`src/rtl/spi_pixel_streamer.sv`:
```
// spi_pixel_streamer
//   Captures PIX_W-bit pixels from an image sensor parallel bus (gated by
//   vsync/hsync) into a 2^ADDR_W-word FIFO and streams them MSB-first to an
//   external SPI master (mode 0, this block is the slave). Everything runs on
//   daq_clk; all sensor and SPI pins are oversampled through synchronisers.
//
//   Optional feature macro: FRAME_HEADER_EN
//     defined   - every frame start pushes HDR_WORD then frame_cnt[PIX_W-1:0]
//     undefined - the stream carries pixels only
//
// Ports
//   daq_clk          in   system clock (>= 2x pclk, >= 8x sck)
//   sys_rst_n        in   asynchronous active-low reset
//   pix_data         in   sensor pixel bus, valid at pclk rising edge
//   pclk             in   sensor pixel clock
//   vsync / hsync    in   frame / line valid, active-high
//   cs_n / sck       in   SPI chip select (active-low) and clock
//   miso             out  serial data, shift register MSB (0 while idle)
//   handshake_start  out  registered (fifo_level >= WM)
//   fifo_level       out  FIFO occupancy, ADDR_W+1 bits
//   overflow         out  sticky per frame: a push was dropped
//   frame_cnt        out  completed frame count, wraps
//
// Capture FSM
//   state      | meaning
//   CAP_IDLE   | between frames, waiting for vsync rise
//   CAP_FRAME  | frame active, pixels with hsync high are pushed
//
// SPI FSM
//   state      | meaning
//   SPI_IDLE   | cs_n high, miso held at 0
//   SPI_SHIFT  | shifting the current word out on sck falling edges
//   SPI_LOAD   | one-cycle reload of the next word after a full word

module spi_pixel_streamer #(
  parameter int unsigned      PIX_W     = 8,
  parameter int unsigned      ADDR_W    = 8,
  parameter int unsigned      WM        = 128,
  parameter logic [PIX_W-1:0] FILL_WORD = '1,
  parameter logic [15:0]      HDR_WORD  = 16'hA5A5
) (
  input  logic              daq_clk,
  input  logic              sys_rst_n,
  input  logic [PIX_W-1:0]  pix_data,
  input  logic              pclk,
  input  logic              vsync,
  input  logic              hsync,
  input  logic              cs_n,
  input  logic              sck,
  output logic              miso,
  output logic              handshake_start,
  output logic [ADDR_W:0]   fifo_level,
  output logic              overflow,
  output logic [15:0]       frame_cnt
);

  localparam int unsigned      DEPTH    = 1 << ADDR_W;
  localparam int unsigned      CNT_W    = $clog2(PIX_W);
  localparam logic [ADDR_W:0]  DEPTH_L  = (ADDR_W+1)'(DEPTH);
  localparam logic [ADDR_W:0]  WM_L     = (ADDR_W+1)'(WM);
  localparam logic [CNT_W-1:0] BIT_LAST = CNT_W'(PIX_W - 1);

  typedef enum logic {CAP_IDLE, CAP_FRAME} cap_state_t;
  typedef enum logic [1:0] {SPI_IDLE, SPI_SHIFT, SPI_LOAD} spi_state_t;

  // [0],[1] synchroniser, [2] edge-detect history
  logic [2:0] pclk_sr_q, pclk_sr_d;
  logic [2:0] vsync_sr_q, vsync_sr_d;
  logic [2:0] sck_sr_q, sck_sr_d;
  logic [2:0] cs_sr_q, cs_sr_d;
  logic [1:0] hsync_sr_q, hsync_sr_d;
  logic [1:0][PIX_W-1:0] pix_dly_q, pix_dly_d;

  cap_state_t cap_state_q, cap_state_d;
  spi_state_t spi_state_q, spi_state_d;
  logic [PIX_W-1:0]  sr_q, sr_d;
  logic [CNT_W-1:0]  bit_cnt_q, bit_cnt_d;
  logic [ADDR_W-1:0] wr_ptr_q, wr_ptr_d;
  logic [ADDR_W-1:0] rd_ptr_q, rd_ptr_d;
  logic [ADDR_W:0]   level_q, level_d;
  logic              hs_q, hs_d;
  logic              ovf_q, ovf_d;
  logic [15:0]       fcnt_q, fcnt_d;
  logic [PIX_W-1:0]  mem_q [DEPTH];

`ifdef FRAME_HEADER_EN
  logic hdr_pend_q, hdr_pend_d;
`else
  logic hdr_unused;
  assign hdr_unused = ^HDR_WORD;
`endif

  logic             pclk_rise, vsync_rise, vsync_fall, sck_fall, cs_fall, cs_rise;
  logic             hsync_s;
  logic             push, push_ok, pop, do_load;
  logic [PIX_W-1:0] push_data;

  assign pclk_rise  =  pclk_sr_q[1]  & ~pclk_sr_q[2];
  assign vsync_rise =  vsync_sr_q[1] & ~vsync_sr_q[2];
  assign vsync_fall = ~vsync_sr_q[1] &  vsync_sr_q[2];
  assign sck_fall   = ~sck_sr_q[1]   &  sck_sr_q[2];
  assign cs_fall    = ~cs_sr_q[1]    &  cs_sr_q[2];
  assign cs_rise    =  cs_sr_q[1]    & ~cs_sr_q[2];
  assign hsync_s    =  hsync_sr_q[1];

  always_comb begin
    pclk_sr_d  = {pclk_sr_q[1:0], pclk};
    vsync_sr_d = {vsync_sr_q[1:0], vsync};
    sck_sr_d   = {sck_sr_q[1:0], sck};
    cs_sr_d    = {cs_sr_q[1:0], cs_n};
    hsync_sr_d = {hsync_sr_q[0], hsync};
    pix_dly_d  = {pix_dly_q[0], pix_data};
  end

  // Capture FSM and FIFO bookkeeping
  always_comb begin
    cap_state_d = cap_state_q;
    ovf_d       = ovf_q;
    fcnt_d      = fcnt_q;
    push        = 1'b0;
    push_data   = '0;
`ifdef FRAME_HEADER_EN
    hdr_pend_d  = 1'b0;
`endif
    unique case (cap_state_q)
      CAP_IDLE: begin
        if (vsync_rise) begin
          cap_state_d = CAP_FRAME;
          ovf_d       = 1'b0;
`ifdef FRAME_HEADER_EN
          push        = 1'b1;
          push_data   = HDR_WORD[PIX_W-1:0];
          hdr_pend_d  = 1'b1;
`endif
        end
      end
      CAP_FRAME: begin
`ifdef FRAME_HEADER_EN
        // second header word goes out the cycle after the marker
        if (hdr_pend_q) begin
          push      = 1'b1;
          push_data = fcnt_q[PIX_W-1:0];
        end else
`endif
        if (pclk_rise && hsync_s) begin
          push      = 1'b1;
          push_data = pix_dly_q[1];
        end
        if (vsync_fall) begin
          cap_state_d = CAP_IDLE;
          fcnt_d      = fcnt_q + 16'd1;
        end
      end
      default: cap_state_d = CAP_IDLE;
    endcase

    // full is judged on the start-of-cycle level, a same-cycle pop does not help
    push_ok = push && (level_q != DEPTH_L);
    if (push && !push_ok) ovf_d = 1'b1;

    wr_ptr_d = push_ok ? wr_ptr_q + ADDR_W'(1) : wr_ptr_q;
    rd_ptr_d = pop     ? rd_ptr_q + ADDR_W'(1) : rd_ptr_q;
    unique case ({push_ok, pop})
      2'b10:   level_d = level_q + (ADDR_W+1)'(1);
      2'b01:   level_d = level_q - (ADDR_W+1)'(1);
      default: level_d = level_q;
    endcase
    hs_d = (level_d >= WM_L);
  end

  // SPI FSM
  always_comb begin
    spi_state_d = spi_state_q;
    sr_d        = sr_q;
    bit_cnt_d   = bit_cnt_q;
    do_load     = 1'b0;
    pop         = 1'b0;
    unique case (spi_state_q)
      SPI_IDLE: begin
        if (cs_fall) begin
          do_load     = 1'b1;
          spi_state_d = SPI_SHIFT;
        end
      end
      SPI_SHIFT: begin
        if (sck_fall) begin
          sr_d      = {sr_q[PIX_W-2:0], 1'b0};
          bit_cnt_d = bit_cnt_q + CNT_W'(1);
          if (bit_cnt_q == BIT_LAST) spi_state_d = SPI_LOAD;
        end
      end
      SPI_LOAD: begin
        do_load     = 1'b1;
        spi_state_d = SPI_SHIFT;
      end
      default: spi_state_d = SPI_IDLE;
    endcase

    // chip select release wins; any partly sent word is simply dropped
    if (cs_rise) begin
      spi_state_d = SPI_IDLE;
      do_load     = 1'b0;
    end

    if (do_load) begin
      bit_cnt_d = '0;
      if (level_q != '0) begin
        sr_d = mem_q[rd_ptr_q];
        pop  = 1'b1;
      end else begin
        sr_d = FILL_WORD;
      end
    end
  end

  always_ff @(posedge daq_clk or negedge sys_rst_n) begin
    if (!sys_rst_n) begin
      pclk_sr_q   <= '0;
      vsync_sr_q  <= '0;
      sck_sr_q    <= '0;
      cs_sr_q     <= '1;
      hsync_sr_q  <= '0;
      pix_dly_q   <= '0;
      cap_state_q <= CAP_IDLE;
      spi_state_q <= SPI_IDLE;
      sr_q        <= '0;
      bit_cnt_q   <= '0;
      wr_ptr_q    <= '0;
      rd_ptr_q    <= '0;
      level_q     <= '0;
      hs_q        <= 1'b0;
      ovf_q       <= 1'b0;
      fcnt_q      <= '0;
`ifdef FRAME_HEADER_EN
      hdr_pend_q  <= 1'b0;
`endif
    end else begin
      pclk_sr_q   <= pclk_sr_d;
      vsync_sr_q  <= vsync_sr_d;
      sck_sr_q    <= sck_sr_d;
      cs_sr_q     <= cs_sr_d;
      hsync_sr_q  <= hsync_sr_d;
      pix_dly_q   <= pix_dly_d;
      cap_state_q <= cap_state_d;
      spi_state_q <= spi_state_d;
      sr_q        <= sr_d;
      bit_cnt_q   <= bit_cnt_d;
      wr_ptr_q    <= wr_ptr_d;
      rd_ptr_q    <= rd_ptr_d;
      level_q     <= level_d;
      hs_q        <= hs_d;
      ovf_q       <= ovf_d;
      fcnt_q      <= fcnt_d;
`ifdef FRAME_HEADER_EN
      hdr_pend_q  <= hdr_pend_d;
`endif
    end
  end

  always_ff @(posedge daq_clk) begin
    if (push_ok) mem_q[wr_ptr_q] <= push_data;
  end

  assign miso            = (spi_state_q != SPI_IDLE) && sr_q[PIX_W-1];
  assign handshake_start = hs_q;
  assign fifo_level      = level_q;
  assign overflow        = ovf_q;
  assign frame_cnt       = fcnt_q;

endmodule

```
`config.mk`:
```
export PLATFORM = ihp-sg13g2
export DESIGN_NAME = spi_pixel_streamer
export DESIGN_NICKNAME = d
export VERILOG_FILES = /design/src/rtl/spi_pixel_streamer.sv
export SDC_FILE = /design/constraint.sdc
export NUM_CORES = 2
export LEC_CHECK = 0
export BUFFER_PORTS_ARGS = -buffer_cell sg13g2_buf_2
export CORE_ASPECT_RATIO = 2
export CORE_UTILIZATION = 30
export DETAILED_ROUTE_END_ITERATION = 10
export PLACE_DENSITY = 0.48
export SYNTH_ARGS = -nofsm -noshare
export SYNTH_HDL_FRONTEND = slang
export SYNTH_SLANG_ARGS = --single-unit
```
`constraint.sdc`:
```
create_clock -name daq_clk -period 2.5 [get_ports daq_clk]
set_clock_uncertainty 0.15 [all_clocks]
set_input_delay 0.5 -clock daq_clk [delete_from_list [all_inputs] [get_ports daq_clk]]
set_output_delay 0.5 -clock daq_clk [all_outputs]
set_load 0.03 [all_outputs]
```
==> impl_results.html <==
<table>
<tr><th>Metric</th><th>Value</th></tr>
<tr><th colspan="2">Floorplanning</th></tr>
<tr><td>Area of the core</td><td>615,000 sq um</td></tr>
<tr><td>Number of I/O pins</td><td>43</td></tr>
<tr><td>Die boundary width</td><td>591 um</td></tr>
<tr><td>Number of tap cells inserted</td><td>0</td></tr>
<tr><td>Site Rows</td><td>293</td></tr>
<tr><td>Starting Density</td><td>30.2%</td></tr>
<tr><td>Die Area</td><td>678,000 sq um</td></tr>
<tr><td>Vert. Die Dim</td><td>1150 um</td></tr>
<tr><th colspan="2">Layout</th></tr>
<tr><td>Total Nets Final</td><td>10,158</td></tr>
<tr><td>Share of post-route cells with drive strength above 1</td><td>13.3%</td></tr>
<tr><td>Filler cells</td><td>37,027</td></tr>
<tr><td>Fin area</td><td>225,000 sq um</td></tr>
<tr><td>Growth of design area from synthesis to finish</td><td>21.5%</td></tr>
<tr><th colspan="2">Logic synthesis</th></tr>
<tr><td>Area of the mapped netlist</td><td>185,000 sq um</td></tr>
<tr><td>Flip-flop cell with the highest count after synthesis</td><td>sg13g2_dfrbpq_1</td></tr>
<tr><td>Number of distinct library cells after synthesis</td><td>42</td></tr>
<tr><td>YS warnings</td><td>1</td></tr>
<tr><td>Top cells by area, synth</td><td>sg13g2_dfrbpq_1 56%, sg13g2_mux2_1 21%, sg13g2_mux4_1 9.1%</td></tr>
<tr><td>Flip-flop and latch count after synthesis</td><td>2,135</td></tr>
<tr><td>Mean Syn Cell Area</td><td>26.3 sq um</td></tr>
<tr><td>Fraction of the yosys area taken by sequential cells</td><td>56.4%</td></tr>
<tr><td>Portion of synthesized cell area occupied by the leading cell type</td><td>56.4%</td></tr>
<tr><td>Number of standard cells after synthesis</td><td>7,053</td></tr>
<tr><td>Cell type with the highest aggregate area in the netlist</td><td>sg13g2_dfrbpq_1</td></tr>
<tr><th colspan="2">Clock network</th></tr>
<tr><td>TritonCTS Buffers</td><td>340</td></tr>
<tr><td>Level count of the clock H-tree</td><td>6</td></tr>
<tr><td>Clock tree sinks</td><td>2,135</td></tr>
<tr><td>Library cell used as clock root buffer</td><td>sg13g2_buf_16</td></tr>
<tr><td>Clock latency on the worst-skew pair</td><td>0.48 ns</td></tr>
<tr><td>TritonCTS clock tree</td><td>built</td></tr>
<tr><td>Buffer depth of the longest clock path</td><td>4</td></tr>
<tr><td>Clock transition at the registers of the reported paths</td><td>0.03 ns</td></tr>
<tr><th colspan="2">Placement</th></tr>
<tr><td>Last weighted congestion value of the routability-driven placer</td><td>0.491</td></tr>
<tr><td>Number of port buffers</td><td>42</td></tr>
<tr><td>Post-DP HPWL</td><td>384,000 um</td></tr>
<tr><td>Post-place setup slack</td><td>-0.346 ns</td></tr>
<tr><td>Post-place instance area</td><td>206,000 sq um</td></tr>
<tr><th colspan="2">Worst setup path</th></tr>
<tr><td>Critical path peak fanout</td><td>6</td></tr>
<tr><td>Register-to-Register Setup Slack</td><td>-0.08 ns</td></tr>
<tr><td>Setup CP Type</td><td>reg2reg</td></tr>
<tr><td>Data required time at the worst endpoint</td><td>2.71 ns</td></tr>
<tr><td>Launching element type of the critical path</td><td>register</td></tr>
<tr><td>Arrival time of the worst setup path</td><td>2.79 ns</td></tr>
<tr><td>Element type at the critical path end</td><td>register</td></tr>
<tr><th colspan="2">Timing</th></tr>
<tr><td>RSZ-0062 raised after global routing</td><td>true</td></tr>
<tr><td>Final setup slack of the worst path</td><td>-0.0820 ns</td></tr>
<tr><td>Slew at the pin with the worst max-slew slack</td><td>0.601 ns</td></tr>
<tr><td>Pins over their fanout limit</td><td>0</td></tr>
<tr><td>Total of endpoints with negative setup slack in the final report</td><td>1</td></tr>
<tr><td>Worst slew margin</td><td>76.0%</td></tr>
<tr><td>Final number of max-transition violations</td><td>0</td></tr>
<tr><td>Maximum operating frequency</td><td>387 MHz</td></tr>
<tr><td>Min Tclk post-route</td><td>2.58 ns</td></tr>
<tr><td>Total negative slack for setup checks</td><td>-0.0820 ns</td></tr>
<tr><td>Period Utilization, post-route</td><td>103%</td></tr>
<tr><td>Number of hold violations in the final report</td><td>0</td></tr>
<tr><th colspan="2">Routing</th></tr>
<tr><td>Vias/cell</td><td>6.45</td></tr>
<tr><td>Total iterations of the first detailed-routing run</td><td>5</td></tr>
<tr><td>Detail Route Metal3 WL</td><td>176,000 um</td></tr>
<tr><td>Number of DRC markers after the initial detailed-route iteration</td><td>4,656</td></tr>
<tr><td>Detail Route Antenna Nets</td><td>0</td></tr>
<tr><td>DRC violation count after routing</td><td>0</td></tr>
<tr><td>Highest routed layer</td><td>Metal5</td></tr>
<tr><td>Metal2 Wirelength</td><td>296,000 um</td></tr>
<tr><td>Via count</td><td>65,789</td></tr>
<tr><td>Routed wire length</td><td>498,000 um</td></tr>
<tr><td>Total Metal4 wirelength after detailed routing</td><td>26,300 um</td></tr>
<tr><td>Average detailed-routed wire length per instance</td><td>48.9 um</td></tr>
<tr><th colspan="2">Global route</th></tr>
<tr><td>Via count of the first global-routing pass</td><td>68,032</td></tr>
<tr><td>Initial antenna violation count</td><td>44</td></tr>
<tr><td>GRT Overall Usage</td><td>9.21%</td></tr>
<tr><td>Pin count of the biggest net entering global routing</td><td>9</td></tr>
<tr><td>First-pass GRT wire length</td><td>675,000 um</td></tr>
<tr><td>Remaining Overflow, GRT</td><td>0</td></tr>
<tr><th colspan="2">Job</th></tr>
<tr><td>Count of max-cap constraint violations</td><td>0</td></tr>
<tr><th colspan="2">Outcome</th></tr>
<tr><td>Violations in the final reports</td><td>negative setup slack</td></tr>
<tr><td>Status</td><td>complete, but fails checks</td></tr>
<tr><th colspan="2">Power</th></tr>
<tr><td>Switching component of the power</td><td>22.9 mW</td></tr>
<tr><td>Pwr per Cell Area</td><td>463 nW/um^2</td></tr>
<tr><td>Part of the power in registers</td><td>44.9%</td></tr>
<tr><td>Power consumption</td><td>104 mW</td></tr>
<tr><td>Clock network power share</td><td>33.0%</td></tr>
<tr><td>Leak Pwr</td><td>25,900 nW</td></tr>
<tr><td>P_int</td><td>81.5 mW</td></tr>
<tr><td>Relative contribution of combinational cells to total power</td><td>22.1%</td></tr>
<tr><td>Share of total power consumed by net switching</td><td>22.0%</td></tr>
<tr><td>Worst voltage drop across the vdd grid</td><td>0.0135 V</td></tr>
<tr><th colspan="2">Hold path</th></tr>
<tr><td>Worst min-delay path class</td><td>reg2reg</td></tr>
</table>
==> worst paths after layout <==
check / to / start / depth (start not counted)
hold / removal: hsync_sr_q[1]$_DFF_PN0_ / hsync_sr_q[0]$_DFF_PN0_ / 0
hold reg to reg: hsync_sr_q[1]$_DFF_PN0_ / hsync_sr_q[0]$_DFF_PN0_ / 0
setup reg to reg: sr_q[3]$_DFFE_PN0P_ / rd_ptr_q[0]$_DFFE_PN0P_ / 14
min in group asynchronous: pclk_sr_q[0]$_DFF_PN0_ / sys_rst_n / 2
setup / recovery: sr_q[3]$_DFFE_PN0P_ / rd_ptr_q[0]$_DFFE_PN0P_ / 14
max in group asynchronous: cs_sr_q[2]$_DFF_PN1_ / sys_rst_n / 5
==> layout by cell type (no fill, tap or decap), drive strengths merged <==
master,synthesis,routed
and2,33,33
nand3,66,66
nand2,120,120
nor2,350,350
dfrbpq,2135,2135
nor2b,31,31
buf,844,1914
nor3,33,33
xor2,14,14
nand3b,2,2
tiehi,1,2048
or4,7,7
nor4,18,18
a221oi,66,66
dlygate4sd3,0,24
nand2b,228,228
a21oi,70,70
inv,25,26
antennanp,0,4
mux2,2132,2132
xnor2,28,28
and3,5,5
or2,14,14
or3,4,4
nand4,29,29
a21o,13,13
and4,8,8
o21ai,261,261
mux4,445,445
a22oi,71,71
==> per-stage QoR <==
stage,cells,utilization [%],hold slack [ns]
floorplan,9100,-,0.0336
global placement,9752,33.6,0.0359
global route,10195,36.6,-0.00393
detailed placement,9754,33.6,0.0342
CTS,10181,36.6,0.00437
finish,10199,36.6,0.0444
==> synth_stat cells, types with 78 or more instances <==
cell             count
sg13g2_buf_1       297
sg13g2_buf_4       217
sg13g2_dfrbpq_1   2135
sg13g2_nand2_1     117
sg13g2_o21ai_1     261
sg13g2_buf_8       199
sg13g2_nor2_2       78
sg13g2_mux2_1     2132
sg13g2_buf_2       128
sg13g2_mux4_1      445
sg13g2_nor2_1      272
sg13g2_nand2b_1    228
==> layer usage <==
metal	GRT usage, %	vias up
Metal5	0	-
Metal2	25.8	32040
Metal3	11.7	1874
Metal4	0.734	20
Metal1	-	31855
==> area by class of cell <==
| type | instances | area (sq um) | area share (%) |
|---|---|---|---|
| Multi-Input combinational cell | 4048 | 69600 | 30.9 |
| Tie cell | 2048 | 14900 | 6.60 |
| Antenna cell | 4 | 21.8 | 0.00966 |
| Clock buffer | 393 | 17800 | 7.91 |
| Timing Repair Buffer | 1545 | 18300 | 8.13 |
| Clock inverter | 1 | 5.44 | 0.00242 |
| Inverter | 25 | 143 | 0.0636 |
| Sequential cell | 2135 | 105000 | 46.4 |
==> worst max-delay path: stages (launching register included) <==
cell             delay [ns]
sg13g2_dfrbpq_2        0.21
sg13g2_buf_16          0.09
sg13g2_buf_16          0.07
sg13g2_buf_16          0.06
sg13g2_buf_2           0.15
sg13g2_buf_2           0.20
sg13g2_mux4_1          0.27
sg13g2_mux2_1          0.15
sg13g2_mux2_1          0.20
sg13g2_nor2b_1         0.15
sg13g2_nor4_1          0.09
sg13g2_a221oi_1        0.36
sg13g2_buf_2           0.18
sg13g2_or2_1           0.07
sg13g2_nand3_1         0.05
==> repair_timing <==
action,CTS,global route
endpoints found under the hold margin,31,2
endpoints found under the setup margin,5,213
resized for setup,38,38
gates cloned,0,0
setup buffers,13,15
pin swaps,12,18
hold buffers,22,2
==> sequential cells by signal, summed over array words and instances, names as in the netlist <==
register / flops
cap_state_q: 1
hsync_sr_q: 2
fifo_level: 9
pclk_sr_q: 3
cs_sr_q: 3
frame_cnt: 16
sck_sr_q: 3
bit_cnt_q: 3
mem_q: 2048
overflow: 1
pix_dly_q: 8
handshake_start: 1
vsync_sr_q: 3
spi_state_q: 2
rd_ptr_q: 8
wr_ptr_q: 8
sr_q: 8
pix_dly_d: 8
==> cells by family after synthesis <==
kind of cell | share of synthesized area, %
muxes | 30.0
DFF | 56.4
and+or+nand+nor | 4.47
buffers and inverters | 6.17
AOI/OAI and AO/OA | 2.64
xor gates and xnor gates | 0.329
other | 0.00391
==> power by group through the flow <==
stage | clock [mW] | combinational, mW | sequential (mW)
finish | 34.4 | 23.1 | 46.9
global route | 35.9 | 24.3 | 46.9
CTS | 34.5 | 23.1 | 46.9
detailed placement | 0 | 22.8 | 47.3
global placement | 0 | 22.8 | 47.3
floorplan | 0 | 14.4 | 47.2
No activity file was read; power rests on OpenSTA's default activity.
